**src/rtl/led_seq_ctrl.sv**
```systemverilog
// LED bank sequencer: steps an 8-LED pattern at a prescaled rate, with run/pause/mode-change arbitration.
// Define LED_SEQ_ACTIVE_LOW_EN to drive oLED inverted for active-low boards.
module led_seq_ctrl #(
  parameter int DIV   = 25_000_000,
  parameter int CNT_W = 25
) (
  input  logic       iCLK,
  input  logic       iRST_N,
  input  logic       iEN,
  input  logic       iPAUSE,
  input  logic [1:0] iMODE,
  input  logic       iMODE_VALID,
  output logic       oMODE_ACK,
  output logic       oSTEP,
  output logic [7:0] oLED,
  output logic [1:0] oDBG_STATE
);

  // Mode handshake: a request is taken when iMODE_VALID=1 and oMODE_ACK=0;
  // the ack pulses for one cycle and the requester drops valid after seeing it.

  typedef enum logic [1:0] {S_IDLE = 2'd0, S_RUN = 2'd1, S_HOLD = 2'd2} state_e;

`ifdef LED_SEQ_ACTIVE_LOW_EN
  localparam logic [7:0] LED_XOR = 8'hFF;
`else
  localparam logic [7:0] LED_XOR = 8'h00;
`endif

  localparam logic [CNT_W-1:0] CNT_MAX = CNT_W'(DIV - 1);
  localparam logic [CNT_W-1:0] CNT_ONE = CNT_W'(1);

  state_e           state_q, state_d;
  logic [1:0]       mode_q, mode_d;
  logic [CNT_W-1:0] cnt_q, cnt_d;
  logic             dir_q, dir_d;   // 0 = left, 1 = right
  logic [7:0]       pat_q, pat_d;
  logic [7:0]       led_q, led_d;
  logic             ack_q, ack_d;
  logic             step_q, step_d;
  logic             accept;
  logic             tick;

  function automatic logic [7:0] seed(input logic [1:0] m);
    return (m == 2'd0 || m == 2'd1) ? 8'h01 : 8'h00;
  endfunction

  assign accept = iMODE_VALID && !ack_q;
  assign tick   = (cnt_q == CNT_MAX);

  always_comb begin
    state_d = state_q;
    mode_d  = mode_q;
    cnt_d   = cnt_q;
    dir_d   = dir_q;
    pat_d   = pat_q;
    ack_d   = 1'b0;
    step_d  = 1'b0;
    case (state_q)
      S_IDLE: begin
        cnt_d = '0;
        pat_d = 8'h00;
        dir_d = 1'b0;
        if (accept) begin
          mode_d = iMODE;
          ack_d  = 1'b1;
        end
        if (iEN) begin
          state_d = S_RUN;
          pat_d   = seed(mode_d);
        end
      end
      default: begin
        if (!iEN) begin
          state_d = S_IDLE;
          cnt_d   = '0;
          dir_d   = 1'b0;
          pat_d   = 8'h00;
        end else if (accept) begin
          // A new mode restarts the period and clears any pause.
          state_d = S_RUN;
          mode_d  = iMODE;
          ack_d   = 1'b1;
          cnt_d   = '0;
          dir_d   = 1'b0;
          pat_d   = seed(iMODE);
        end else if (state_q == S_RUN) begin
          cnt_d = tick ? '0 : cnt_q + CNT_ONE;
          if (tick) begin
            step_d = 1'b1;
            case (mode_q)
              2'd0: pat_d = {pat_q[6:0], pat_q[7]};
              2'd1: begin
                if (!dir_q && pat_q == 8'h80) begin
                  dir_d = 1'b1;
                  pat_d = 8'h40;
                end else if (dir_q && pat_q == 8'h01) begin
                  dir_d = 1'b0;
                  pat_d = 8'h02;
                end else begin
                  pat_d = dir_q ? (pat_q >> 1) : (pat_q << 1);
                end
              end
              2'd2:    pat_d = ~pat_q;
              default: pat_d = pat_q + 8'd1;
            endcase
          end
          if (iPAUSE) state_d = S_HOLD;
        end else begin
          if (!iPAUSE) state_d = S_RUN;
        end
      end
    endcase
    led_d = pat_d ^ LED_XOR;
  end

  always_ff @(posedge iCLK or negedge iRST_N) begin
    if (!iRST_N) begin
      state_q <= S_IDLE;
      mode_q  <= 2'd0;
      cnt_q   <= '0;
      dir_q   <= 1'b0;
      pat_q   <= 8'h00;
      led_q   <= LED_XOR;
      ack_q   <= 1'b0;
      step_q  <= 1'b0;
    end else begin
      state_q <= state_d;
      mode_q  <= mode_d;
      cnt_q   <= cnt_d;
      dir_q   <= dir_d;
      pat_q   <= pat_d;
      led_q   <= led_d;
      ack_q   <= ack_d;
      step_q  <= step_d;
    end
  end

  assign oMODE_ACK  = ack_q;
  assign oSTEP      = step_q;
  assign oLED       = led_q;
  assign oDBG_STATE = state_q;

endmodule

```
**config.mk**
```make
export PLATFORM = ihp-sg13g2
export DESIGN_NAME = led_seq_ctrl
export DESIGN_NICKNAME = d
export VERILOG_FILES = /design/src/rtl/led_seq_ctrl.sv
export SDC_FILE = /design/constraint.sdc
export NUM_CORES = 1
export LEC_CHECK = 0
export ABC_AREA = 1
export BUFFER_PORTS_ARGS = -buffer_cell sg13g2_buf_2
export CAP_MARGIN = 5
export CORE_MARGIN = 20
export CORE_UTILIZATION = 30
export CTS_CLUSTER_DIAMETER = 50
export CTS_CLUSTER_SIZE = 4
export DETAILED_ROUTE_END_ITERATION = 12
export PLACE_DENSITY_LB_ADDON = 0.3
export SYNTH_ARGS = -nofsm -noshare
export SYNTH_HDL_FRONTEND = slang
export SYNTH_SLANG_ARGS = --single-unit
```
**constraint.sdc**
```tcl
create_clock -name iCLK -period 3.08 [get_ports iCLK]
set_input_delay 0.154 -clock iCLK [delete_from_list [all_inputs] [get_ports iCLK]]
set_output_delay 0.154 -clock iCLK [all_outputs]
set_load 0.02 [all_outputs]
```
Word level (Yosys, flattened, before mapping)

Index checks and enable logic that the tools add are counted.

Register bits: 40
Input bits: 7
Word-level logic and storage cells: 84

$add $sub $neg: 2
Eq/ne operators: 15
Multiplexer cells: 44
Bitwise gates (word level): 1
Reductions and logical operators: 15

Operators by type and width:

| kind                                                                   | count |
|---|---|
| 25-bit 2-to-1 mux                                                      | 5 |
| 8-bit 2-to-1 mux                                                       | 8 |
| 25-bit by 1-bit adder with 25-bit output (second input constant)       | 1 |
| 25-bit equality test (second input constant)                           | 1 |
| 8-bit one-hot mux with 3 select lines                                  | 1 |
| 2-bit 2-to-1 mux                                                       | 11 |
| 1-bit 2-to-1 mux                                                       | 19 |
| 4-bit by 1-bit != test with 1-bit output (second input constant)       | 3 |
| 8-bit by 1-bit adder with 8-bit output (second input constant)         | 1 |
| 2-bit by 1-bit equality test with 1-bit output (second input constant) | 4 |
| 8-bit by 1-bit equality test with 1-bit output (second input constant) | 1 |
| 8-bit equality test (second input constant)                            | 1 |
| 2-bit zero test                                                        | 4 |
| 8-bit NOT                                                              | 1 |
| 5-bit by 1-bit != test with 1-bit output (second input constant)       | 1 |
| 5-bit by 2-bit != test with 1-bit output (second input constant)       | 1 |
| 5-bit by 4-bit != test with 1-bit output (second input constant)       | 1 |
| 4-bit AND reduction                                                    | 1 |
| 1-bit logical AND                                                      | 3 |
| 3-bit AND reduction                                                    | 1 |
| 2-bit equality test (second input constant)                            | 1 |
| 1-bit zero test                                                        | 2 |
| 1-bit logical OR                                                       | 2 |
| 2-bit != test (second input constant)                                  | 1 |
| 2 further kinds                                                        | 2 |

Longest topological paths before layout

Gate-level depths: netlist of the first run.

Word-level depth: 10
Depth in mapped cells: 10
Gate-level depth less buffers: 10

Least setup slack after synthesis of the first run

Ideal clock, no wire load.

Path type: register to register
Start point: reg cnt_q[3]
End point: reg cnt_q[21]
Data arrival time: 1.229 ns
Path slack: 1.730 ns
Stages on the path, launching flop included: 10
Clock period less this slack: 1.350 ns
Path through: dfrbpq_1 -> nand2_1 -> inv_1 -> nand4_1 -> nor3_2 -> nand4_1 -> nor3_2 -> nand3_1 -> nand2b_1 -> nor2b_1

Word-level cells in the longest chain between the ends: 6
Elaborated cells between the ends (all ways): 7
Those cells by class: 1 x add/sub; 1 x eq/ne; 5 x mux

RTL lines:

| item                                                                                    | RTL line | RTL |
|---|---|---|
| start, declared                                                                         | 35       | `logic [CNT_W-1:0] cnt_q, cnt_d;` |
| start signal, assigned                                                                  | 130      | `cnt_q <= cnt_d;` |
| 25-bit by 1-bit adder with 25-bit output / 25-bit equality test (equally long branches) | 88, 49   |  |
| 25-bit 2-to-1 mux *                                                                     | 88       | `cnt_d = tick ? '0 : cnt_q + CNT_ONE;` |
| 25-bit 2-to-1 mux *                                                                     | 87       | `end else if (state_q == S_RUN) begin` |
| 25-bit 2-to-1 mux *                                                                     | 79       | `end else if (accept) begin` |
| 25-bit 2-to-1 mux *                                                                     | 74       | `if (!iEN) begin` |
| 25-bit 2-to-1 mux *                                                                     | 59       | `case (state_q)` |

Mark *: on every way between the ends. The rest lies on a longest branch, timed or not. The select of a mux whose other input is x is not followed.
A chain may end at the register's enable or synchronous reset.

Worst setup path in the final report of the first run

Start point: reg ack_q, in the netlist oMODE_ACK
End point: reg led_q[4], in the netlist oLED[4]

Word-level cells in the longest chain between the ends: 5
Elaborated cells between the ends (all ways): 8
Those cells by class: 2 x eq/ne; 3 x mux; 3 x reduce/logical

RTL lines:

| item                   | RTL line | RTL |
|---|---|---|
| start, declared        | 39       | `logic ack_q, ack_d;` |
| start signal, assigned | 134      | `ack_q <= ack_d;` |
| 1-bit zero test *      | 48       | `assign accept = iMODE_VALID && !ack_q;` |
| 1-bit logical AND *    | 48       |  |
| 8-bit 2-to-1 mux       | 79       |  |
| 8-bit 2-to-1 mux       | 74       |  |
| 8-bit 2-to-1 mux       | 59       |  |
| end signal, assigned   | 133      | `led_q <= led_d;` |
| end, declared          | 38       | `logic [7:0] led_q, led_d;` |

Mark *: on every way between the ends. The rest lies on a longest branch, timed or not.

==> results of run 1 <==
## routing by layer
layer / track usage [%] / vias to the layer above / wire length (um)
Metal5: 0 / - / 0
Metal2: 11.0 / 994 / 3820
Metal3: 7.67 / 16 / 3690
Metal1: - / 1117 / -
Metal4: 0 / 0 / 110
## cells by family (layout without fill, tap and decap cells)
kind of cell	count (synthesis)	count (layout)
buffers and inverters	55	90
and+or+nand+nor	137	137
xor gates and xnor gates	3	3
AOI/OAI and AO/OA	68	68
DFF	40	40
## power by group
group,internal (mW),switching [mW]
logic,0.117,0.230
clock network,0.107,0.110
registers,0.791,0.0522
## flip-flops by register name, indices dropped and copies added, names as in the netlist
register and cells:
dir_q 1, oDBG_STATE 2, mode_q 2, oLED 8, cnt_q 25, oMODE_ACK 1, oSTEP 1
## through the flow
step / utilization (%) / setup slack, ns
2_1_floorplan: - / 1.73
3_3_place_gp: 32.8 / 1.08
3_5_place_dp: 32.8 / 1.11
4_1_cts: 33.8 / 1.16
5_1_grt: 33.8 / 0.966
6_report: 33.8 / 1.18
## layout by cell type (no fill, tap or decap)
cell type,instances
nand3b_1,1
nor3_2,2
buf_4,9
nand2_2,1
a21o_1,2
inv_1,52
a21oi_1,25
nor3_1,14
nor2_1,34
nand2_1,39
a221oi_1,2
buf_2,18
nor2_2,1
xnor2_1,3
nand4_1,9
and3_1,1
nor2b_1,3
nand3_1,21
and2_1,3
nor4_1,3
nand2b_1,4
dfrbpq_1,40
a22oi_1,6
buf_1,11
o21ai_1,33
nor2b_2,1
## final timing paths
path / cells after the start / startpoint / end / slack [ns]
setup / recovery: 9 / oMODE_ACK$_DFF_PN0_ / oLED[4]$_DFFE_PN0P_ / 1.18
hold / removal: 3 / iMODE[0] / mode_q[0]$_DFFE_PN0P_ / 0.09
setup reg to reg: 9 / oMODE_ACK$_DFF_PN0_ / oLED[4]$_DFFE_PN0P_ / 1.18
hold reg to reg: 2 / cnt_q[3]$_DFFE_PN0P_ / cnt_q[3]$_DFFE_PN0P_ / 0.31
max in group asynchronous: 3 / iRST_N / cnt_q[11]$_DFFE_PN0P_ / 2.32
min in group asynchronous: 1 / iRST_N / oSTEP$_DFF_PN0_ / 0.17
## worst register-to-register path, delay by kind of cell, from the launching register on
kind                   cells  stage delay [ns]
AOI/OAI and AO/OA          2             0.51
buffers and inverters      4             0.69
DFF                        1             0.18
and+or+nand+nor            3             0.39
## layout make-up
type,instances,area [um2]
fillers,904,8760
repair buffers,29,243
clock buffers,9,131
flip-flops and latches,40,1960
multi-input cells,208,1850
inverters,52,283
==> flow_summary_export.csv, run 1 <==
group,metric,value,unit
outcome,outcome,"finished, final reports clean",
clocking,clock_latency,0.23,ns
routing,vias,2127,
timing,finalClockSkew,0.00439,ns
yosys,synth_top_area_share,47.6,%
clocking,root_buffer,"buf_4",
timing,timing.hold.ws,0.0894,ns
final_layout,finalNonFillerCells,338,
clocking,cts_max_level,3,
critical_path,cpMostUsedCell,"inv_1",
placed_design,port_buffers,18,
timing,max_freq,527,MHz
final_layout,stdcell_area,4470,um2
critical_path,cp-end-kind,"flop",
power_and_ir_drop,power.total,1.41,mW
yosys,synthXorXnorAreaFrac,1.06,%
min_path,holdCritPathClass,"input port to flop",
yosys,synth_comb_area_leader,"simple AND/OR/NAND/NOR gates",
yosys,yosysWarnings,1,
floorplanning,die_y,157,um
floorplanning,fp.dieArea,24700,um2
timing,tightestPinTransition,0.435,ns
clocking,tritoncts,"done",
critical_path,cp.required,3.18,ns
timing,fin_crit,1.90,ns
grt,grt_pass1_wl,12700,um
timing,tns,0,ns
critical_path,crit_family,"buffers and inverters",
routing,wire_per_inst,22.5,um
yosys,synth_seq_cells,40,
clocking,clockBufferDepth,2,
timing,hold_viol_final,0,
clocking,cts.clk_slew.worst_paths,0.04,ns
routing,firstDrtPassIters,4,
clocking,cts.sinks,40,
routing,drc,0,
yosys,synthDistinctLibCells,24,
routing,detail-route-antenna-nets,0,
timing,slew_violations,0,
yosys,avgSynthCellArea,13.6,um2
power_and_ir_drop,ir_worst_vdd,2.94,mV
floorplanning,num_rows,30,
grt,gr-total-overflow,0,
critical_path,critPathLaunchType,"flop",
timing,slew-limit-headroom,82.6,%
critical_path,cp_max_fo,8,
critical_path,path_buf_inv,4,
timing,min_period_over_period,61.6,%
clocking,cts_setup_buffers,0,
clocking,cts_buffers,9,
floorplanning,initial_utilization,31.1,%
yosys,synthFlopType,"dfrbpq_1",
placed_design,dp.cells,329,
final_layout,syn2layout_area_growth,8.55,%
placed_design,gp_congestion,0.480,
job,maxCapViolCount,0,
placed_design,dp_hpwl,5820,um
critical_path,crit_type,"flop to flop",
routing,vias_per_cell,6.29,
timing,setup_viol,0,
clocking,cts_hold_buffers,0,
floorplanning,core_area,13200,um2
floorplanning,ios,19,
final_layout,final_nets,347,
grt,antenna_found_initial,0,
final_layout,drive_above_1_share,9.47,%
critical_path,slowest_stage,"o21ai_1",
grt,first_global_vias,2213,
critical_path,slowest_delay,0.40,ns
routing,wl,7620,um
yosys,synth-compound-area-share,15.7,%
timing,grt_setup_unrepaired,"no",
yosys,ys_top_cells_by_area,"dfrbpq_1, o21ai_1, inv_1",
yosys,muxShareOfSynthArea,0,%
yosys,yosysSeqAreaShare,47.6,%
placed_design,place_area,4340,um2
final_layout,n_antenna_cell,0,
yosys,syn_area,4120,um2
yosys,synth-simple-area-share,28.2,%
critical_path,worstPathArrival,2.00,ns
grt,track_usage,4.57,%
yosys,netlist_top_cells_count,"inv_1, dfrbpq_1, nand2_1",
yosys,synthCells,303,
power_and_ir_drop,p_per_area,315,nW/um2
timing,drv_fanout,0,
power_and_ir_drop,p_leak,552,nW
yosys,yosysMostFrequentCell,"inv_1",
floorplanning,fp.dieW,157,um
routing,drtIter0Drc,88,
clocking,post_cts_resized,0,
floorplanning,taps,0,
yosys,yosys.area.top_type,"dfrbpq_1",
yosys,synth_fp_nets,310,
grt,grt_max_degree,9,
critical_path,cp_cell_sequence,"nor2b_1 > nor2_1 > inv_1 > nor2_1 > inv_1 > o21ai_1 > buf_1 > inv_1 > o21ai_1",
Note: power is estimated with default switching activity, not from simulation.
==> inputs of run 2 (changes only) <==
clock period = 1.65 ns   (was 3.08 ns; I/O delays follow)
==> run 2 against run 1 <==
Compared with the run above:
- routed wire length up 2.3%
- final cell count rose by 3.6%
- via count rose by 1.6%
- utilization grew 0.66 points
- first-iteration DRC count increased by 76%
- worst setup slack worse by 1.0 ns
- clock skew rose by 0.00091 ns
==> flow_summary_export.csv, run 2 (same netlist as run 1, synthesis figures left out) <==
group,metric,value,unit
routing,wire_per_inst,22.3,um
critical_path,slowest_stage,"dfrbpq_1",
min_path,hp-start,"iMODE[0]",
final_layout,final_common_cell,"inv_1",
routing,vias_per_cell,6.18,
routing,route.metal3.wl,3590,um
timing,slew_violations,0,
timing,tightestPinTransition,0.273,ns
floorplanning,num_rows,30,
clocking,cts.clk_slew.worst_paths,0.04,ns
grt,antenna_found_initial,0,
timing,finalClockSkew,0.00530,ns
routing,drtIter0Drc,155,
critical_path,slowest_delay,0.20,ns
critical_path,cp_cell_sequence,"nand2_1 > inv_1 > nand4_1 > nor3_2 > nand4_1 > buf_1 > nor3_2 > nand3_1 > nand2b_1 > nor2b_1",
clocking,root_buffer,"buf_4",
critical_path,reg2reg_slack,0.16,ns
grt,grt_pass1_wl,13100,um
routing,drc,0,
outcome,outcome,"finished, final reports clean",
critical_path,cp_max_fo,5,
timing,grt_setup_unrepaired,"no",
floorplanning,initial_utilization,31.1,%
routing,dr_wl_metal4,137,um
min_path,holdCritPathClass,"input port to flop",
placed_design,gp_congestion,0.481,
clocking,cts_buffers,9,
routing,firstDrtPassIters,4,
timing,tns,0,ns
floorplanning,ios,19,
clocking,clockBufferDepth,2,
routing,wl_metal2,4060,um
floorplanning,fp.dieW,157,um
final_layout,stdcell_area,4550,um2
placed_design,dp_hpwl,5950,um
final_layout,final_cell_mix,"inv_1, dfrbpq_1, nand2_1",
final_layout,syn2layout_area_growth,10.7,%
final_layout,n_antenna_cell,0,
clocking,cts_hold_buffers,0,
timing,min_period_over_period,90.1,%
critical_path,worstPathArrival,1.60,ns
grt,first_global_vias,2178,
power_and_ir_drop,p_leak,553,nW
clocking,clock_latency,0.23,ns
clocking,cts.sinks,40,
power_and_ir_drop,p_per_area,584,nW/um2
timing,max_freq,673,MHz
clocking,post_cts_resized,0,
timing,fin_crit,1.49,ns
critical_path,worst-r2r-cell-count,10,
min_path,min_path_cells,3,
timing,drv_fanout,0,
grt,gr-total-overflow,0,
clocking,tritoncts,"done",
floorplanning,fp.dieArea,24700,um2
critical_path,r2r_end,"cnt_q[21]$_DFFE_PN0P_",
critical_path,cp-end-kind,"flop",
final_layout,largest_reg_flops,25,
floorplanning,core_area,13200,um2
critical_path,crit_type,"flop to flop",
job,maxCapViolCount,0,
final_layout,largest_register,"cnt_q",
clocking,cts_setup_buffers,0,
placed_design,port_buffers,18,
grt,grt_max_degree,9,
routing,wl,7790,um
power_and_ir_drop,ir_worst_vdd,7.22,mV
critical_path,cp.required,1.76,ns
critical_path,regToRegStartpoint,"cnt_q[3]$_DFFE_PN0P_",
timing,slew-limit-headroom,89.1,%
placed_design,place_area,4420,um2
routing,detail-route-antenna-nets,0,
clocking,cts_max_level,3,
floorplanning,taps,0,
timing,hold_viol_final,0,
min_path,min_to,"mode_q[0]$_DFFE_PN0P_",
timing,setup_viol,0,
floorplanning,die_y,157,um
routing,vias,2162,
grt,track_usage,4.71,%
routing,highest_layer,"Metal4",
final_layout,drive_above_1_share,9.14,%
critical_path,critPathLaunchType,"flop",
final_layout,final_nets,359,
run 2: cell types whose count changed in the layout (fill, tap and decap cells not counted):
cell   delta
buf_1    +12
run 2: per-layer routing:
layer,GRT usage [%],vias to the layer above
Metal1,-,1138
Metal2,11.1,985
Metal3,8.07,39
Metal4,0,0
Metal5,0,-
run 2: final cells by class:
cell class	instances	area, um2
flip-flops and latches	40	1960
inverters	52	283
clock buffers	9	131
repair buffers	41	330
fillers	889	8670
multi-input cells	208	1850
run 2: where the power goes:
part | switching, mW | internal [mW]
combinational | 0.455 | 0.236
sequential | 0.0818 | 1.48
clock | 0.213 | 0.200
total | 0.749 | 1.91
run 2: worst max path at each step:
stage	startpoint	endpoint	slack, ns	cells after the start
2_1_floorplan	cnt_q[3]$_DFFE_PN0P_	cnt_q[21]$_DFFE_PN0P_	0.30	9
3_3_place_gp	cnt_q[19]$_DFFE_PN0P_	oLED[5]$_DFFE_PN0P_	0.22	8
3_5_place_dp	cnt_q[3]$_DFFE_PN0P_	cnt_q[21]$_DFFE_PN0P_	0.17	10
4_1_cts	cnt_q[3]$_DFFE_PN0P_	cnt_q[21]$_DFFE_PN0P_	0.18	10
5_1_grt	cnt_q[3]$_DFFE_PN0P_	cnt_q[21]$_DFFE_PN0P_	0.01	10
6_report	cnt_q[3]$_DFFE_PN0P_	cnt_q[21]$_DFFE_PN0P_	0.16	10
run 2: critical path: cells and delay by family, from the launching register on:
family                 cells  cell delay (ns)
DFF                        1             0.20
and+or+nand+nor            8             0.98
buffers and inverters      2             0.19
run 2: per-stage QoR:
stage | setup slack (ns) | util (%) | hold WS (ns) | cells | power (mW)
floorplan | 0.300 | - | 0.180 | 303 | 2.01
finish | 0.163 | 34.4 | 0.0146 | 350 | 2.66
CTS | 0.177 | 34.4 | 0.00223 | 350 | 2.68
detailed placement | 0.169 | 33.4 | 0.253 | 341 | 2.27
global route | 0.00970 | 34.4 | 0.00708 | 350 | 2.82
global placement | 0.224 | 33.4 | 0.255 | 341 | 2.27
==> inputs of run 3 (changes only) <==
PLACE_DENSITY = 0.51   (was unset)
PLACE_DENSITY_LB_ADDON = unset   (was 0.3)
==> run 3 against run 2 <==
Compared with the run above:
- die area did not move
- clock-buffer cell count unchanged
- largest power group unchanged
- sequential power barely moved
- worst setup slack worse by 0.0094 ns
- clock power rose by 1%
- cell area hardly changed
- global-route usage hardly changed
- clock skew rose by 0.0024 ns
- critical endpoint unchanged
==> flow_summary_export.csv, run 3 (same netlist as run 1, synthesis figures left out) <==
group,metric,value,unit
critical_path,path_buf_inv,2,
final_layout,fin_util,34.5,%
min_path,min_path_cells,3,
floorplanning,fp.dieW,157,um
outcome,outcome,"finished, final reports clean",
critical_path,crit_type,"flop to flop",
clocking,cts_buffers,9,
floorplanning,num_rows,30,
final_layout,drive_above_1_share,9.71,%
placed_design,dp.cells,339,
placed_design,port_buffers,18,
critical_path,cp-end-kind,"flop",
min_path,min_to,"mode_q[0]$_DFFE_PN0P_",
critical_path,cp_cell_sequence,"nand2_2 > nor2b_2 > nand4_1 > buf_2 > nor3_2 > nand4_1 > buf_1 > nor3_2 > nand3_1 > nand2b_1 > nor2b_1",
grt,first_global_vias,2186,
grt,antenna_found_initial,0,
critical_path,cp.required,1.76,ns
timing,tns,0,ns
final_layout,final_nets,359,
final_layout,syn2layout_area_growth,10.8,%
clocking,post_cts_resized,0,
final_layout,largest_reg_flops,25,
final_layout,largest_register,"cnt_q",
critical_path,reg2reg_slack,0.15,ns
routing,vias,2158,
final_layout,finalNonFillerCells,350,
power_and_ir_drop,p_leak,547,nW
power_and_ir_drop,p_per_area,585,nW/um2
grt,track_usage,4.73,%
clocking,clockBufferDepth,2,
job,maxCapViolCount,0,
routing,firstDrtPassIters,4,
min_path,hp-start,"iMODE[0]",
routing,drtIter0Drc,84,
grt,grt_max_degree,9,
power_and_ir_drop,power.total,2.67,mW
clocking,cts.clk_slew.worst_paths,0.05,ns
routing,dr_wl_metal4,210,um
placed_design,dp_hpwl,6190,um
timing,slew_violations,0,
clocking,cts_max_level,3,
timing,grt_setup_unrepaired,"no",
floorplanning,initial_utilization,31.1,%
critical_path,critPathLaunchType,"flop",
critical_path,worstPathArrival,1.60,ns
clocking,tritoncts,"done",
routing,wire_per_inst,23.2,um
grt,grt_pass1_wl,13200,um
grt,gr-total-overflow,0,
timing,tightestPinTransition,0.267,ns
final_layout,final_common_cell,"inv_1",
routing,wl,8100,um
routing,vias_per_cell,6.17,
critical_path,slowest_delay,0.20,ns
timing,hold_viol_final,0,
min_path,holdCritPathClass,"input port to flop",
final_layout,final_cell_mix,"inv_1, dfrbpq_1, nand2_1",
timing,finalClockSkew,0.00765,ns
routing,highest_layer,"Metal5",
routing,route.metal3.wl,3700,um
timing,max_freq,668,MHz
clocking,root_buffer,"buf_4",
critical_path,worst-r2r-cell-count,11,
routing,drc,0,
critical_path,regToRegStartpoint,"cnt_q[1]$_DFFE_PN0P_",
critical_path,cp_max_fo,5,
floorplanning,ios,19,
critical_path,r2r_end,"cnt_q[21]$_DFFE_PN0P_",
timing,drv_fanout,0,
critical_path,slowest_stage,"dfrbpq_1",
placed_design,gp_congestion,0.479,
critical_path,crit_family,"simple AND/OR/NAND/NOR gates",
final_layout,fillCellCount,907,
timing,min_period_over_period,90.7,%
routing,detail-route-antenna-nets,0,
floorplanning,core_area,13200,um2
floorplanning,die_y,157,um
floorplanning,fp.dieArea,24700,um2
floorplanning,taps,0,
clocking,cts.sinks,40,
clocking,clock_latency,0.23,ns
power_and_ir_drop,ir_worst_vdd,4.01,mV
timing,fin_crit,1.50,ns
timing,setup_viol,0,
timing,slew-limit-headroom,89.3,%
routing,wl_metal2,4170,um
final_layout,n_antenna_cell,0,
[run 3: through the flow]
stage                     setup slack, ns  hold WS (ns)  area [um2]
final                               0.154        0.0125        4560
after global routing               0.0750        0.0123        4560
after CTS                           0.121       0.00170        4540
after detailed placement            0.153         0.255        4410
after global placement              0.156         0.256        4410
after floorplan                     0.300         0.180        4120
[run 3: what timing repair did]
action | 4_1_cts | 5_1_grt
setup buffers | 0 | 2
setup endpoints to repair | 0 | 2
hold buffers | 0 | 0
[run 3: metal layers]
layer   GRT usage [%]  vias up
Metal1              -     1139
Metal2           11.4      969
Metal3           7.87       46
Metal4              0        4
Metal5              0        -
[run 3: cell type report]
class                      instances  area [um2]  share of cell area, %
multi-input combinational        208        1850                   40.6
inverter                          52         283                   6.21
timing repair buffer              41         334                   7.32
clock buffer                       9         131                   2.87
sequential                        40        1960                   43.0
[run 3: worst max-delay path by stage]
stage	endpoint	slack (ns)	from	cells past startpoint
2_1_floorplan	cnt_q[21]$_DFFE_PN0P_	0.30	cnt_q[3]$_DFFE_PN0P_	9
3_3_place_gp	cnt_q[22]$_DFFE_PN0P_	0.16	cnt_q[1]$_DFFE_PN0P_	11
3_5_place_dp	cnt_q[21]$_DFFE_PN0P_	0.15	cnt_q[1]$_DFFE_PN0P_	10
4_1_cts	cnt_q[21]$_DFFE_PN0P_	0.12	cnt_q[1]$_DFFE_PN0P_	10
5_1_grt	cnt_q[22]$_DFFE_PN0P_	0.08	cnt_q[1]$_DFFE_PN0P_	12
6_report	cnt_q[21]$_DFFE_PN0P_	0.15	cnt_q[1]$_DFFE_PN0P_	11
[run 3: power breakdown]
group | total (mW) | internal [mW] | switching, mW
registers | 1.57 | 1.48 | 0.0902
clock network | 0.418 | 0.200 | 0.217
logic | 0.682 | 0.234 | 0.448
total | 2.67 | 1.91 | 0.756
[run 3: worst min-delay path, stage by stage]
cell and delay (ns):
buf_2 0.06, nand2_1 0.04, o21ai_1 0.04
